### config.mk
export PLATFORM = ihp-sg13g2
export DESIGN_NAME = stall_ctrl
export DESIGN_NICKNAME = d
export VERILOG_FILES = /design/src/rtl/stall_ctrl_pkg.sv /design/src/rtl/stall_ctrl_md_busy_cnt.sv /design/src/rtl/stall_ctrl.sv
export SDC_FILE = /design/constraint.sdc
export NUM_CORES = 1
export LEC_CHECK = 0
export BUFFER_PORTS_ARGS = -buffer_cell sg13g2_buf_2
export CORE_ASPECT_RATIO = 1.25
export CORE_MARGIN = 22
export CORE_UTILIZATION = 45
export CTS_CLUSTER_SIZE = 5
export DETAILED_ROUTE_END_ITERATION = 16
export HOLD_SLACK_MARGIN = 0.08
export PLACE_DENSITY = 0.7
export SETUP_SLACK_MARGIN = 0.3
export SLEW_MARGIN = 40
export SYNTH_ARGS = -nofsm -noshare
export SYNTH_HDL_FRONTEND = slang
export SYNTH_SLANG_ARGS = --single-unit
### constraint.sdc
create_clock -name clk -period 2.1 [get_ports clk]
set_clock_uncertainty 0.2 [all_clocks]
set_input_delay 0 -clock clk [delete_from_list [all_inputs] [get_ports clk]]
set_output_delay 0 -clock clk [all_outputs]
set_load 0.1 [all_outputs]
### src/rtl/stall_ctrl_pkg.sv
// Shared definitions for the MIPS hazard/stall controller: MDU latencies,
// the "operand not used" Tuse encoding, Tnew values per instruction class,
// and small helpers shared by the controller and its sub-blocks.
package stall_ctrl_pkg;

  // Default multiply/divide unit occupancy, in cycles after the start edge.
  localparam int MULT_CYCLES_DEF = 5;
  localparam int DIV_CYCLES_DEF  = 10;
  localparam int CNT_W_DEF       = 4;

  // Register number of the hard-wired zero register.
  localparam logic [4:0] REG_ZERO = 5'd0;

  // Tuse encoding: 3 means the D-stage instruction does not read the operand.
  // Tnew never exceeds 2, so "tuse < tnew" can never be true for it.
  localparam logic [1:0] TUSE_NONE = 2'd3;

  // Tnew per instruction class and stage.
  localparam logic [1:0] TNEW_ALU_E  = 2'd1;
  localparam logic [1:0] TNEW_LOAD_E = 2'd2;
  localparam logic [1:0] TNEW_LOAD_M = 2'd1;
  localparam logic [1:0] TNEW_READY  = 2'd0;

  // Kind of operation launched into the multiply/divide unit.
  typedef enum logic {
    MD_MULT = 1'b0,
    MD_DIV  = 1'b1
  } md_op_e;

  // One producer/consumer register-dependency check.
  // A stall is needed when the producer writes the register the consumer
  // reads, the register is not $0, and the value will not be forwardable
  // by the time the consumer needs it.
  function automatic logic reg_hazard(
    input logic [4:0] prod_a3,
    input logic       prod_we,
    input logic [1:0] prod_tnew,
    input logic [4:0] cons_src,
    input logic [1:0] cons_tuse
  );
    return prod_we
        && (prod_a3 == cons_src)
        && (cons_src != REG_ZERO)
        && (cons_tuse < prod_tnew);
  endfunction

  // 32-bit increment that sticks at all-ones instead of wrapping.
  function automatic logic [31:0] sat_inc32(input logic [31:0] value);
    return (value == 32'hFFFF_FFFF) ? value : value + 32'd1;
  endfunction

endpackage

### src/rtl/stall_ctrl_md_busy_cnt.sv
// Multiply/divide unit busy window. A start pulse loads the occupancy of the
// launched operation; the counter then runs down to zero and busy is high
// while it is non-zero. A new start always reloads, abandoning any
// operation still in flight.
module md_busy_cnt
  import stall_ctrl_pkg::*;
#(
  parameter int MULT_CYCLES = MULT_CYCLES_DEF,
  parameter int DIV_CYCLES  = DIV_CYCLES_DEF,
  parameter int CNT_W       = CNT_W_DEF
) (
  input  logic clk,
  input  logic reset,
  input  logic start,
  input  logic isDiv,
  output logic busy
);

  localparam logic [CNT_W-1:0] MULT_LOAD = CNT_W'(MULT_CYCLES);
  localparam logic [CNT_W-1:0] DIV_LOAD  = CNT_W'(DIV_CYCLES);
  localparam logic [CNT_W-1:0] CNT_ONE   = CNT_W'(1);
  localparam logic [CNT_W-1:0] CNT_ZERO  = '0;

  logic [CNT_W-1:0] cnt_q;
  logic [CNT_W-1:0] cnt_d;
  md_op_e           op_kind;

  assign op_kind = isDiv ? MD_DIV : MD_MULT;

  // Next count: a start reloads with priority, otherwise run down to zero.
  always_comb begin
    cnt_d = cnt_q;
    if (start) begin
      cnt_d = (op_kind == MD_DIV) ? DIV_LOAD : MULT_LOAD;
    end else if (cnt_q != CNT_ZERO) begin
      cnt_d = cnt_q - CNT_ONE;
    end
  end

  // Countdown register; reset wins over a simultaneous start.
  always_ff @(posedge clk) begin
    if (reset) begin
      cnt_q <= CNT_ZERO;
    end else begin
      cnt_q <= cnt_d;
    end
  end

  assign busy = (cnt_q != CNT_ZERO);

endmodule

### src/rtl/stall_ctrl.sv
// Hazard and stall controller for the 5-stage MIPS pipeline. Compares the
// D-stage operand deadlines (Tuse) against the forwarding readiness (Tnew)
// of E and M, blocks MDU instructions while the multiply/divide unit is
// occupied, and keeps a saturating count of stalled cycles.
module stall_ctrl
  import stall_ctrl_pkg::*;
#(
  parameter int MULT_CYCLES = MULT_CYCLES_DEF,
  parameter int DIV_CYCLES  = DIV_CYCLES_DEF,
  parameter int CNT_W       = CNT_W_DEF
) (
  input  logic        clk,
  input  logic        reset,
  input  logic [4:0]  D_rs,
  input  logic [4:0]  D_rt,
  input  logic [1:0]  D_TuseRs,
  input  logic [1:0]  D_TuseRt,
  input  logic        D_useMd,
  input  logic [4:0]  E_A3,
  input  logic        E_RegWrite,
  input  logic [1:0]  E_Tnew,
  input  logic [4:0]  M_A3,
  input  logic        M_RegWrite,
  input  logic [1:0]  M_Tnew,
  input  logic        E_start,
  input  logic        E_isDiv,
  output logic        stall,
  output logic        flush_E,
  output logic        busy,
  output logic [31:0] stall_count
);

  logic        hz_e_rs;
  logic        hz_e_rt;
  logic        hz_m_rs;
  logic        hz_m_rt;
  logic        hz_md;
  logic        md_busy;
  logic [31:0] stall_cnt_q;
  logic [31:0] stall_cnt_d;

  // MDU occupancy window.
  md_busy_cnt #(
    .MULT_CYCLES (MULT_CYCLES),
    .DIV_CYCLES  (DIV_CYCLES),
    .CNT_W       (CNT_W)
  ) u_md_busy_cnt (
    .clk   (clk),
    .reset (reset),
    .start (E_start),
    .isDiv (E_isDiv),
    .busy  (md_busy)
  );

  // Register dependencies of the D instruction on the E and M producers.
  always_comb begin
    hz_e_rs = reg_hazard(E_A3, E_RegWrite, E_Tnew, D_rs, D_TuseRs);
    hz_e_rt = reg_hazard(E_A3, E_RegWrite, E_Tnew, D_rt, D_TuseRt);
    hz_m_rs = reg_hazard(M_A3, M_RegWrite, M_Tnew, D_rs, D_TuseRs);
    hz_m_rt = reg_hazard(M_A3, M_RegWrite, M_Tnew, D_rt, D_TuseRt);
  end

  // An MDU instruction in D must wait while the unit is occupied, including
  // the cycle in which an operation is just launching from E.
  assign hz_md = D_useMd & (md_busy | E_start);

  // Freeze PC and IF/ID and bubble ID/EX in the same cycle as the hazard.
  assign stall   = hz_e_rs | hz_e_rt | hz_m_rs | hz_m_rt | hz_md;
  assign flush_E = stall;
  assign busy    = md_busy;

  // Next stall count: one more per stalled cycle, sticking at all-ones.
  always_comb begin
    stall_cnt_d = stall_cnt_q;
    if (stall) begin
      stall_cnt_d = sat_inc32(stall_cnt_q);
    end
  end

  // Stall-cycle counter register.
  always_ff @(posedge clk) begin
    if (reset) begin
      stall_cnt_q <= 32'd0;
    end else begin
      stall_cnt_q <= stall_cnt_d;
    end
  end

  assign stall_count = stall_cnt_q;

endmodule

### ihp-sg13g2_excerpts/config.mk
# Excerpt of ihp-sg13g2/config.mk
# A value set with ?= is a default, which the design's own settings replace.
export DONT_USE_CELLS += \
sg13g2_lgcp_1 \
sg13g2_sighold \
sg13g2_slgcp_1 \
sg13g2_dfrbp_2
export IO_PLACER_V ?= Metal2
export IO_PLACER_H ?= Metal3
export MIN_ROUTING_LAYER    ?= Metal2
export MAX_ROUTING_LAYER    ?= Metal5
### ihp-sg13g2_excerpts/tech.lef
# Excerpt of ihp-sg13g2/lef/sg13g2_tech.lef
LAYER Metal1
  TYPE ROUTING ;
  DIRECTION HORIZONTAL ;
  PITCH 0.42 ;
  WIDTH 0.16 ;
END Metal1
LAYER Metal2
  TYPE ROUTING ;
  DIRECTION VERTICAL ;
  PITCH 0.48 ;
  WIDTH 0.20 ;
END Metal2
LAYER Metal3
  TYPE ROUTING ;
  DIRECTION HORIZONTAL ;
  PITCH 0.42 ;
  WIDTH 0.20 ;
END Metal3
LAYER Metal4
  TYPE ROUTING ;
  DIRECTION VERTICAL ;
  PITCH 0.48 ;
  WIDTH 0.20 ;
END Metal4
LAYER Metal5
  TYPE ROUTING ;
  DIRECTION HORIZONTAL ;
  PITCH 0.42 ;
  WIDTH 0.20 ;
END Metal5
# Excerpt of ihp-sg13g2/lef/sg13g2_stdcell.lef
SITE CoreSite
  CLASS CORE ;
  SIZE 0.48 BY 3.78 ;
END CoreSite
### ihp-sg13g2_excerpts/setRC.tcl
# Excerpt of ihp-sg13g2/setRC.tcl
# kohm/um and pF/um, for estimates until the routed wires are extracted.
set_layer_rc -layer Metal2 -resistance 2.53519E-03 -capacitance 1.69121E-04
set_layer_rc -layer Metal3 -resistance 1.54329E-03 -capacitance 1.82832E-04
set_layer_rc -layer Metal4 -resistance 6.31424E-04 -capacitance 1.66454E-04
set_layer_rc -layer Metal5 -resistance 6.84051E-04 -capacitance 8.57431E-05
set_wire_rc -signal -resistance 2.07259E-03 -capacitance 1.73072E-04
set_wire_rc -clock -resistance 2.48603E-03 -capacitance 1.44812E-04
### ihp-sg13g2_excerpts/cells.lib
/* An excerpt, not the whole library; the values are those that the flow read. It holds, for a
   selection of cell families, the type with the most instances after synthesis (run 1). Some cells
   of the worst setup path after synthesis (run 1) are included. Some of that path's arcs have their
   delay table, with only the index points near the path's slews and loads. Further tables are
   examples, with their first few index points only. Other cells, attributes and tables are omitted.
   */
/* ihp-sg13g2/lib/sg13g2_stdcell_typ_1p20V_25C.lib */
library (sg13g2_stdcell_typ_1p20V_25C) {
  delay_model : table_lookup;
  capacitive_load_unit (1,pf);
  leakage_power_unit : "1pW";
  time_unit : "1ns";
  voltage_unit : "1V";
  input_threshold_pct_fall : 50;
  input_threshold_pct_rise : 50;
  nom_temperature : 25;
  nom_voltage : 1.2;
  output_threshold_pct_fall : 50;
  output_threshold_pct_rise : 50;
  slew_lower_threshold_pct_fall : 20;
  slew_lower_threshold_pct_rise : 20;
  slew_upper_threshold_pct_fall : 80;
  slew_upper_threshold_pct_rise : 80;
  operating_conditions (sg13g2_stdcell_typ_1p20V_25C) {
    process : 1;
    temperature : 25;
    voltage : 1.2;
  }
  lu_table_template (TIMING_DELAY_7x7ds1) {
    variable_1 : input_net_transition;
    variable_2 : total_output_net_capacitance;
  }
  power_lut_template (passive_POWER_7x1ds1) {
    variable_1 : input_transition_time;
  }
  cell (sg13g2_a21oi_1) {
    area : 9.072;
    cell_leakage_power : 114.477;
    pin (Y) {
      direction : "output";
      function : "!((A1*A2)+B1)";
    }
    pin (A1) {
      direction : "input";
      capacitance : 0.00301392;
    }
    pin (A2) {
      direction : "input";
      capacitance : 0.00304949;
    }
    pin (B1) {
      direction : "input";
      capacitance : 0.00287829;
    }
  }
  cell (sg13g2_dfrbpq_1) {
    area : 48.9888;
    cell_leakage_power : 510.516;
    pin (Q) {
      direction : "output";
      function : "IQ";
      timing () {
        related_pin : "CLK";
        timing_sense : non_unate;
        timing_type : rising_edge;
        cell_fall (TIMING_DELAY_7x7ds1) {
          index_1 ("0.0186, 0.0966");
          index_2 ("0.001, 0.0234");
          values ( \
            "0.154285, 0.209118", \
            "0.191894, 0.246853" \
          );
        }
      }
    }
    pin (CLK) {
      direction : "input";
      capacitance : 0.00276968;
      internal_power () {
        rise_power (passive_POWER_7x1ds1) {
          index_1 ("0.0186, 0.0966");
          values ( \
            "0.0110468, 0.0106605" \
          );
        }
      }
    }
    pin (D) {
      direction : "input";
      capacitance : 0.00141962;
    }
    pin (RESET_B) {
      direction : "input";
      capacitance : 0.00508666;
    }
    ff (IQ,IQN) {
      clear : "RESET_B'";
      clocked_on : "CLK";
      next_state : "D";
    }
  }
  cell (sg13g2_inv_1) {
    area : 5.4432;
    cell_leakage_power : 63.0032;
    pin (Y) {
      direction : "output";
      function : "!(A)";
    }
    pin (A) {
      direction : "input";
      capacitance : 0.00286745;
    }
  }
  cell (sg13g2_inv_2) {
    area : 7.2576;
    pin (Y) {
      direction : "output";
      function : "!(A)";
      timing () {
        related_pin : "A";
        timing_sense : negative_unate;
        timing_type : combinational;
        cell_fall (TIMING_DELAY_7x7ds1) {
          index_1 ("0.0966, 0.174");
          index_2 ("0.078, 0.1296, 0.216");
          values ( \
            "0.15504, 0.213225, 0.308645", \
            "0.195612, 0.259395, 0.357625" \
          );
        }
      }
    }
    pin (A) {
      direction : "input";
      capacitance : 0.00567488;
    }
  }
  cell (sg13g2_nand2b_1) {
    area : 9.072;
    pin (Y) {
      direction : "output";
      function : "!(!A_N*B)";
      timing () {
        related_pin : "B";
        timing_sense : negative_unate;
        timing_type : combinational;
        cell_fall (TIMING_DELAY_7x7ds1) {
          index_1 ("0.0186, 0.0966, 0.174");
          index_2 ("0.0648, 0.108, 0.18");
          values ( \
            "0.302053, 0.478916, 0.773413", \
            "0.338875, 0.515902, 0.81089", \
            "0.37446, 0.551809, 0.846785" \
          );
        }
      }
    }
    pin (A_N) {
      direction : "input";
      capacitance : 0.00224218;
    }
    pin (B) {
      direction : "input";
      capacitance : 0.00302537;
    }
  }
  cell (sg13g2_nor2_2) {
    area : 10.8864;
    pin (Y) {
      direction : "output";
      function : "!(A+B)";
      timing () {
        related_pin : "B";
        timing_sense : negative_unate;
        timing_type : combinational;
        cell_rise (TIMING_DELAY_7x7ds1) {
          index_1 ("0.0186, 0.0966, 0.174, 0.3294");
          index_2 ("0.001, 0.0234, 0.039, 0.0648");
          values ( \
            "0.0310609, 0.0993172, 0.144975, 0.219761", \
            "0.0515849, 0.133242, 0.179925, 0.255235", \
            "0.062146, 0.161613, 0.212425, 0.289809", \
            "0.0767924, 0.204997, 0.266687, 0.354271" \
          );
        }
      }
    }
    pin (A) {
      direction : "input";
      capacitance : 0.00580332;
    }
    pin (B) {
      direction : "input";
      capacitance : 0.00560432;
    }
  }
  cell (sg13g2_o21ai_1) {
    area : 9.072;
    pin (Y) {
      direction : "output";
      function : "!((A1+A2)*B1)";
      timing () {
        related_pin : "A2";
        timing_sense : negative_unate;
        timing_type : combinational;
        cell_rise (TIMING_DELAY_7x7ds1) {
          index_1 ("0.174, 0.3294, 0.6408, 1.263");
          index_2 ("0.001, 0.0234");
          values ( \
            "0.108542, 0.286795", \
            "0.138326, 0.351492", \
            "0.182284, 0.454787", \
            "0.246029, 0.602823" \
          );
        }
      }
    }
    pin (A1) {
      direction : "input";
      capacitance : 0.00337155;
    }
    pin (A2) {
      direction : "input";
      capacitance : 0.0033406;
    }
    pin (B1) {
      direction : "input";
      capacitance : 0.00320963;
    }
  }
}
# Word level (Yosys, flattened, before mapping)
# Index checks and enable logic that the tools add are counted.
# word_totals
register_bits,36
in_bits,35
output_inout_bits,35
wordCells,41
# op_classes
n_addsub,2
n_lt_le_gt_ge,4
eq_ne,5
n_mux,4
bitwise_logic,7
reduce_logical,17
# op_table
operator,count
adder 32 x 1 -> 32 bit (second input constant),1
== test 32 bit (second input constant),1
== test 5 bit,4
logical AND 1 bit,12
two-way mux 4 bit,3
nonzero test 5 bit,2
less-than comparator 2 bit,4
bitwise OR 1 bit,5
nonzero test 4 bit,1
subtractor 4 x 1 -> 4 bit (second input constant),1
AND reduction 2 bit,1
nonzero test 2 bit,1
bitwise AND 1 bit,1
two-way mux 1 bit,1
NOT 1 bit,1

# Depth between registers and ports, before layout
# Gate-level depths: netlist (run 1).
# depth
word_depth,9
ltp_mapped,9
ltp_nobuf,8

# By module
# A second synthesis (run 1) with hierarchy kept.
# unflattened
cells_unflattened,293
hier_area_um2,4387.2
# by_module_without_submodules
mod,n_inst,cells_per_inst,area_per_inst_um2,seq_area_each_um2
stall_ctrl,1,272,4008.0,1567.6
md_busy_cnt,1,21,379.2,196.0

# Worst setup path before layout (run 1)
# Ideal clock, no wire load.
# synth_timing
path_type,register -> output
startpoint,register u_md_busy_cnt.cnt_q[0]
endpoint,output port stall
arrival_ns,2.022
t_required_ns,1.900
setup_slack_ns,-0.122
path_stages_with_launch,8
n_path_buf,1
cell_sequence,dfrbpq_1 nor3_1 nand2b_1 o21ai_1 nand3_1 nor2_2 inv_2 buf_1
# synth_via
elab_chain_len,4
# synth_lines
element,line_no,rtl
"start, declared",stall_ctrl_md_busy_cnt.sv:24,logic [CNT_W-1:0] cnt_q;
"start signal, assigned",stall_ctrl_md_busy_cnt.sv:45,cnt_q <= cnt_d;
nonzero test 4 bit,stall_ctrl_md_busy_cnt.sv:49,assign busy = (cnt_q != CNT_ZERO);
named net busy,stall_ctrl.sv:29,"output logic busy,"
bitwise OR 1 bit,stall_ctrl.sv:65,assign hz_md = D_useMd & (md_busy | E_start);
bitwise AND 1 bit,stall_ctrl.sv:65,
bitwise OR 1 bit,stall_ctrl.sv:68,assign stall = hz_e_rs | hz_e_rt | hz_m_rs | hz_m_rt | hz_md;
"end, declared",stall_ctrl.sv:27,"output logic stall,"
# The timed path passes the listed nets, and every way through them passes these cells.

# Final worst setup path (run 1)
# layout_timing
startpoint,register u_md_busy_cnt.cnt_q[1]
endpoint,register stall_cnt_q[8] (netlist: stall_count[8])
# layout_via
elab_chain_len,5
# layout_lines
element,line_no,rtl
nonzero test 4 bit,stall_ctrl_md_busy_cnt.sv:49,
bitwise OR 1 bit,stall_ctrl.sv:65,
bitwise AND 1 bit,stall_ctrl.sv:65,
bitwise OR 1 bit,stall_ctrl.sv:68,
AND reduction 2 bit (no source line),--,
"end signal, assigned",stall_ctrl.sv:85,stall_cnt_q <= stall_cnt_d;
"end, declared",stall_ctrl.sv:39,logic [31:0] stall_cnt_q;
# Every way passes these cells.
# A chain may end at the register's enable or synchronous reset.

# Use of the excerpt's cells after synthesis (run 1)
# synth_cells_by_type
lib_cell,count,area_um2
dfrbpq_1,36,1763.6
a21oi_1,28,254.0
inv_1,23,125.2
o21ai_1,20,181.4
nand2b_1,14,127.0
nor2_2,3,32.7
inv_2,1,7.3
types not in the excerpt (32),162,1876.1
all cells,287,4367.2

# Worst setup path after synthesis (run 1), arc by arc
# Ideal clock, no wire load.
# synth_path_start
path_type,register -> output
launch_clk_at_ns,0.0000
# synth_arcs
lib_cell,pins,edges,input_slew_ns,load_pF,arc_delay_ns,out_arrival_ns
dfrbpq_1,CLK -> Q,rise -> fall,0.0000,0.0116,0.1714,0.1714
nor3_1,A -> Y,fall -> rise,0.0450,0.0097,0.1629,0.3343
nand2b_1,B -> Y,rise -> fall,0.1593,0.1090,0.5489,0.8832
o21ai_1,A2 -> Y,fall -> rise,0.6114,0.0057,0.2338,1.1170
nand3_1,B -> Y,rise -> fall,0.1780,0.0118,0.1734,1.2904
nor2_2,B -> Y,fall -> rise,0.1347,0.0282,0.1622,1.4526
inv_2,A -> Y,rise -> fall,0.1460,0.1194,0.2305,1.6831
buf_1,A -> X,fall -> fall,0.1981,0.1000,0.3391,2.0222
# synth_path_end
arrival_ns,2.0222
t_required_ns,1.9000
setup_slack_ns,-0.1222

==> results.cfg, run 1 <==
[floorplan]
core-area_um2 = 9297
taps = 0
rows = 28
initial_core_util = 0.4698
die_w_um = 132.1
io_pins = 70
die_h_um = 154.1
die_area_um2 = 20360

[critical_path]
reg2reg_to = stall_count[8]
rr_worst_depth = 9
cp-startpoint = u_md_busy_cnt.cnt_q[1]
path_class = reg2reg
r2r-start = u_md_busy_cnt.cnt_q[1]
rrSetupSlack_ps = 390
start_kind = flop
end_kind = flop
worstPathArrival_ps = 1600
crit_fanout = 7
cp.required_ps = 2000
critPathCapture = stall_count[8]

[clock_network]
clkTransAtPathRegs_ps = 40
root_buffer = buf_4
cts_made_buffers = 9
htree_levels = 3
cts_buffer_depth = 2
cts_tree = built
clk_latency_ps = 220
clock_sinks = 36

[synthesis]
synthSimpleGateAreaFrac = 0.2983
ys_types = 39
synth_xor_area_frac = 0.07644
yosysSeqAreaShare = 0.4038
synth_compound_area_frac = 0.1487
synthCells = 287
synth_comb_area_leader = simple AND/OR/NAND/NOR gates
synth.mux.area_fraction = 0.01662
synth.area.top_cells = dfrbpq_1 (40%), a21oi_1 (5.8%), xor2_1 (5.7%)
ys_ff_latch = 36
synth_top_area_cell = dfrbpq_1
ys.flop_type = dfrbpq_1
yosys.area.top_type_share = 0.4038
syn_area_per_cell_um2 = 15.22
yosysWarningCount = 1
synth_area_um2 = 4367

[detailed_routing]
ant_nets = 0
drt_iter0_drc = 122
viasPerCell = 5.487
drc = 0
vias = 2354
drt_pass1_iterations = 4
wirelength_um = 9569
wire_per_inst_um = 22.31

[power_and_ir_drop]
power.internal_mw = 1.185
p_sw_frac = 0.1970
power_frac_seq = 0.641
power_frac_comb = 0.122
power_frac_clock = 0.237
vdd_drop_max_uv = 3306
switchingPower_uw = 290.7
power.density_nw_per_um2 = 261.1
power_leakage_nw = 250.6

[placed_design]
place_hpwl_um = 7716
placed_area_um2 = 5276
pre_cts_ws_ps = 198.5
gp_congestion = 0.5522
portBuffers = 69

[timing]
final_hold_viol_count = 0
drv_slew = 0
tns_ps = 0
setup_slack_ps = 392.7
rsz0062_at_grt = false
drv_fanout = 0
period_share = 0.8130
relSlewSlack = 0.8479
setup_viol = 0
max_freq_mhz = 585.7
worst_pin_slew_ps = 381.5
min_period_ps = 1707

[grt]
overflow = 0
grt_pass1_wl_um = 14920
grt_util_metal4 = 0
grt_pass1_vias = 2320
grt_max_degree = 9
grt_util_metal2 = 0.1920
antenna_found_initial = 0
busiest_layer = Metal2
metal3_usage = 0.08367
track_usage = 0.06547

[layout]
finish.utilization = 0.6079
syn_to_final_growth_pct = 29.41
drive_gt1_frac = 0.2704
design_area_um2 = 5652
antenna_cells = 0
fin_nets = 459

[hold_path]
hold_path_class = in2reg
worstHoldPathCells = 3

[status]
status = completed

[run]
drv_cap = 0
[cells by family after synthesis]
| group | after synthesis |
|---|---|
| AO/OA/AOI/OAI | 64 |
| XOR/XNOR | 23 |
| buffers and inverters | 34 |
| flip-flops | 36 |
| multiplexers | 4 |
| other | 1 |
| AND/OR/NAND/NOR | 125 |
[layout by cell type, fill, tap and decap left out, drive strengths merged]
master,Yosys,final
dlygate4sd3,0,5
or4,3,3
a22oi,1,1
and2,3,3
nand2,10,10
nand4,20,20
o21ai,20,20
xor2,17,17
nor3,9,9
tiehi,1,36
mux2,4,4
buf,10,108
nor4,4,4
xnor2,6,6
nand2b,14,14
a21oi,30,30
or3,7,7
a21o,8,8
dfrbpq,36,36
nand3,15,15
or2,4,4
a221oi,5,5
nor2,17,17
and4,6,6
nor2b,6,6
inv,24,28
and3,7,7
[power groups by stage]
stage               logic, mW  registers [mW]  clock network, mW
finish                  0.180           0.946              0.350
global route            0.196           0.945              0.387
CTS                     0.177           0.945              0.365
detailed placement      0.170           0.957                  0
global placement        0.168           0.957                  0
floorplan               0.101           0.972                  0
[synthesized netlist by cell type, types with 7 or more instances]
cell and count:
and3_1 7, nand2_1 9, a21o_1 8, dfrbpq_1 36, inv_1 23, nor2_1 14, nand3_1 15, a21oi_1 28
xor2_1 17, nand2b_1 14, nand4_1 20, o21ai_1 20
[critical path, stage by stage, from the launching register on]
cell	delay (ps)
dfrbpq_1	200
nor3_2	140
nand2b_1	140
o21ai_1	180
nand3_1	120
buf_4	100
nor2_2	110
buf_1	220
o21ai_1	110
a21oi_1	80
[registers in the layout, summed over array words and instances (netlist names)]
register / cells
stall_count: 32
u_md_busy_cnt.cnt_q: 4
[stage by stage]
stage	cells	total power, mW	hold WS (ps)
2_1_floorplan	322	1.073	-109.1
3_3_place_gp	394	1.125	-14.68
3_5_place_dp	394	1.127	-17.47
4_1_cts	421	1.487	102.1
5_1_grt	429	1.528	101.6
6_report	429	1.476	116.2
[worst min path at each step]
stage / from / endpoint / slack, ps
after floorplan: E_isDiv / u_md_busy_cnt.cnt_q[2] / -110
after global placement: E_isDiv / u_md_busy_cnt.cnt_q[2] / -10
after detailed placement: reset / stall_count[4] / -20
after CTS: reset / stall_count[4] / 100
after global routing: reset / stall_count[4] / 100
final: reset / stall_count[1] / 120
[layout make-up]
class / count / area (µm²)
Sequential cell: 36 / 1787
Inverter: 24 / 143.3
Tie cell: 36 / 261.3
Multi-Input combinational cell: 216 / 2370
Fill cell: 523 / 3645
Timing Repair Buffer: 101 / 916.3
Clock buffer: 12 / 152.4
Clock inverter: 4 / 21.77
[routing by layer]
layer	routed length, µm	part of all wire
Metal5	0	0
Metal4	168	0.018
Metal3	3544	0.37
Metal2	5856	0.61
[repair_timing]
item | CTS | global route
setup buffers | 6 | 8
resized for setup | 3 | 3
endpoints found under the setup margin | 15 | 26
hold endpoints to repair | 27 | 0
hold buffers | 5 | 0
pin swaps | 6 | 6
(Power assumes the default switching activity.)
==> run 2: changes to the inputs <==
==> constraint.sdc (replaced) <==
create_clock -name clk -period 1.6 [get_ports clk]
set_clock_uncertainty 0.2 [all_clocks]
set_input_delay 0 -clock clk [delete_from_list [all_inputs] [get_ports clk]]
set_output_delay 0 -clock clk [all_outputs]
set_load 0.1 [all_outputs]
==> results.cfg, run 2 (same netlist as run 1, synthesis figures left out) <==
[timing]
drv_slew = 0
relSlewSlack = 0.9074
drv_fanout = 0
setup_viol = 16
worst_pin_slew_ps = 232.2
final_hold_viol_count = 0
max_freq_mhz = 607.3
rsz0062_at_grt = true
min_period_ps = 1647
setup_slack_ps = -46.53
hold-worst-slack_ps = 114.0
period_share = 1.029

[clock_network]
cts_tree = built
cts_buffer_depth = 2
clk_latency_ps = 230
clock_sinks = 36
clkTransAtPathRegs_ps = 50
cts_made_buffers = 9
root_buffer = buf_4
htree_levels = 3

[placed_design]
place_hpwl_um = 8344
portBuffers = 69
gp_congestion = 0.5418
placed_area_um2 = 5588

[power_and_ir_drop]
power_frac_clock = 0.229
vdd_drop_max_uv = 3523
power_frac_seq = 0.611
power_frac_comb = 0.160
power_mw = 2.028
power.density_nw_per_um2 = 310.9
power_leakage_nw = 213.3
power.internal_mw = 1.621
p_sw_frac = 0.2007
switchingPower_uw = 406.9

[grt]
grt_pass1_vias = 2749
grt_util_metal2 = 0.2202
overflow = 0
grt_util_metal4 = 0.001375
busiest_layer = Metal2
track_usage = 0.07489
grt_pass1_wl_um = 17370
metal3_usage = 0.09425
grt_max_degree = 9
antenna_found_initial = 0

[status]
violations = negative setup slack
status = finished, violations left

[layout]
finish.utilization = 0.7016
mostFrequentLayoutCells = buf_2 (88), buf_1 (67), tiehi (36)
antenna_cells = 0
regArea_um2 = 1789
multi_input_area_um2 = 2439
final_common_cell = buf_2
drive_gt1_frac = 0.3020
final.fill_count = 468
syn_to_final_growth_pct = 49.36
design_area_um2 = 6523
fin_nets = 530
largest_reg_flops = 32

[floorplan]
rows = 28
die_area_um2 = 20360
initial_core_util = 0.4698
io_pins = 70
die_w_um = 132.1
core-area_um2 = 9297
die_h_um = 154.1
taps = 0

[detailed_routing]
wire_per_inst_um = 21.94
viasPerCell = 5.354
drt_pass1_iterations = 4
drt_iter0_drc = 156
vias = 2677
wirelength_um = 10970
drc = 0
ant_nets = 0

[critical_path]
slowest_stage = dfrbpq_2
path_class = reg2reg
cp_common_cell = buf_2
end_kind = flop
crit_fanout = 7
worstPathArrival_ps = 1560
r2r-start = stall_count[2]
cp_cell_sequence = and4_2 -> nand4_1 -> nor4_2 -> buf_2 -> a221oi_1 -> buf_2 -> buf_2 -> xnor2_1 -> nor2_1
start_kind = flop
cpPeakStageDelay_ps = 190
cp.required_ps = 1510
cp-startpoint = stall_count[2]

[run]
drv_cap = 0

[hold_path]
hp-start = E_isDiv
hold_path_class = in2reg
==> run 2: cell type report <==
type                       instances  area share
clock buffer                      12     0.02337
clock inverter                     4    0.003338
inverter                          24     0.02198
multi-input combinational        216      0.3739
sequential                        36      0.2743
tie                               36     0.04006
timing repair buffer             172      0.2631
==> run 2: final timing paths <==
path	end	slack, ps	cells past startpoint
setup / recovery	stall_count[13]	-50	9
hold / removal	u_md_busy_cnt.cnt_q[2]	110	3
setup reg to reg	stall_count[13]	-50	9
hold reg to reg	u_md_busy_cnt.cnt_q[2]	130	2
==> run 2: power groups by stage <==
stage	sequential (mW)	clock, mW	combinational (mW)
floorplan	1.28	0	0.132
global placement	1.25	0	0.230
detailed placement	1.25	0	0.233
CTS	1.24	0.475	0.314
global route	1.24	0.509	0.348
finish	1.24	0.464	0.325
==> run 2: routing by layer <==
metal | up-vias | wire (µm) | share of wire
Metal1 | 1444 | - | -
Metal2 | 1182 | 6895 | 0.63
Metal3 | 49 | 3826 | 0.35
Metal4 | 2 | 242 | 0.022
Metal5 | - | 4 | 0.00036
==> run 2: repair_timing <==
action                     CTS  global route
setup buffers               27            10
gates resized for setup     35            13
gates cloned                 0             0
pin swaps                   39            18
setup endpoints to repair   34            37
hold buffers                12             0
hold endpoints to repair    32             0
==> run 2: metrics by stage <==
stage | instances | setup slack (ps) | TNS, ps
2_1_floorplan | 322 | -422.6 | -11270
4_1_cts | 490 | -39.11 | -154.6
3_3_place_gp | 435 | -21.54 | -101.0
3_5_place_dp | 435 | -57.27 | -414.8
6_report | 500 | -46.53 | -338.8
5_1_grt | 500 | -138.6 | -2789
==> run 2: worst max-delay path, delay by kind of cell, from the launching register on <==
family          cells  cell delay, ps
compound gates      1             100
xor+xnor            1              90
buf+inv             3             350
flops               1             190
simple gates        4             600
==> run 3: changes to the inputs <==
--- a/config.mk
+++ b/config.mk
@@ -14,6 +14,7 @@
 export HOLD_SLACK_MARGIN = 0.08
 export PLACE_DENSITY = 0.7
 export SETUP_SLACK_MARGIN = 0.3
+export SKIP_CTS_REPAIR_TIMING = 1
 export SLEW_MARGIN = 40
 export SYNTH_ARGS = -nofsm -noshare
 export SYNTH_HDL_FRONTEND = slang
==> constraint.sdc (replaced) <==
create_clock -name clk -period 1.95 [get_ports clk]
set_clock_uncertainty 0.2 [all_clocks]
set_input_delay 0 -clock clk [delete_from_list [all_inputs] [get_ports clk]]
set_output_delay 0 -clock clk [all_outputs]
set_load 0.1 [all_outputs]
==> results.cfg, run 3 (same netlist as run 1, synthesis figures left out) <==
[status]
status = completed

[layout]
fin_nets = 500
antenna_cells = 0
mostFrequentLayoutCells = buf_2 (74), buf_1 (59), tiehi (36)
syn_to_final_growth_pct = 39.22
final_common_cell = buf_2
drive_gt1_frac = 0.2809
design_area_um2 = 6080
finish.utilization = 0.6540
finalNonFillerCells = 470
largest_reg_flops = 32

[floorplan]
taps = 0
die_w_um = 132.1
die_area_um2 = 20360
die_h_um = 154.1
core-area_um2 = 9297
initial_core_util = 0.4698
rows = 28
io_pins = 70

[timing]
hold-worst-slack_ps = 90.93
rsz0062_at_grt = true
min_period_ps = 1786
final_hold_viol_count = 0
drv_fanout = 0
tns_ps = 0
period_share = 0.9160
setup_slack_ps = 163.8
setup_viol = 0
drv_slew = 0
relSlewSlack = 0.8580
worst_pin_slew_ps = 356.0
max_freq_mhz = 559.9

[critical_path]
end_kind = flop
crit_fanout = 5
start_kind = flop
cp.required_ps = 1850
path_class = reg2reg
worstPathArrival_ps = 1680

[detailed_routing]
drc = 0
vias = 2599
drt_iter0_drc = 114
drt_pass1_iterations = 4
ant_nets = 0
wire_per_inst_um = 21.78
wirelength_um = 10240
viasPerCell = 5.530

[clock_network]
cts_buffer_depth = 2
htree_levels = 3
clk_latency_ps = 230
cts_tree = built
clock_sinks = 36
clkTransAtPathRegs_ps = 50
root_buffer = buf_4
cts_made_buffers = 9

[grt]
grt_max_degree = 9
grt_pass1_wl_um = 14540
antenna_found_initial = 0
overflow = 0
grt_pass1_vias = 2279
track_usage = 0.06443

[power_and_ir_drop]
power_leakage_nw = 230.6
power_frac_comb = 0.131
power.density_nw_per_um2 = 263.3
power_frac_seq = 0.636
vdd_drop_max_uv = 4153
power_frac_clock = 0.233
power.internal_mw = 1.287
power_mw = 1.601
p_sw_frac = 0.1960
switchingPower_uw = 313.7

[run]
drv_cap = 0

[placed_design]
place_inst = 398
gp_congestion = 0.5479
pre_cts_ws_ps = 62.96
place_hpwl_um = 7876
placed_area_um2 = 5352
portBuffers = 69

[hold_path]
hold_path_class = in2reg
## run 3: cell types whose count changed in the layout (fill, tap and decap cells not counted), sizes merged
cell,change
dlygate4sd3,-8
buf,-22
## run 3: routing by layer
metal	track usage	wire length, µm
Metal5	0	0
Metal4	0	342
Metal3	0.08262	3689
Metal2	0.1885	6203
## run 3: worst paths after layout
kind / from / to / cells past startpoint / slack, ps
worst max register to register: stall_count[15] / stall_count[28] / 9 / 160
worst min register to register: stall_count[31] / stall_count[31] / 2 / 120
worst min-delay path: M_RegWrite / stall_count[12] / 6 / 90
worst max-delay path: stall_count[15] / stall_count[28] / 9 / 160
## run 3: cell type report
class	count	area [µm²]
multi-input combinational	216	2410
sequential	36	1787
clock inverter	4	21.77
tie	36	261.3
clock buffer	12	152.4
fill	499	3217
timing repair buffer	142	1305
inverter	24	143.3
## run 3: power groups by stage
stage	registers (mW)	clock network (mW)	logic [mW]
2_1_floorplan	1.05	0	0.109
3_3_place_gp	1.03	0	0.185
3_5_place_dp	1.03	0	0.187
4_1_cts	1.02	0.387	0.187
5_1_grt	1.02	0.411	0.226
6_report	1.02	0.374	0.210
## run 3: worst max-delay path, stage by stage (launching register included)
cell	delay, ps
dfrbpq_2	200
and4_2	210
nand4_1	160
nor4_2	180
and2_2	150
o21ai_1	130
buf_8	130
buf_2	80
or3_1	130
a21oi_1	70
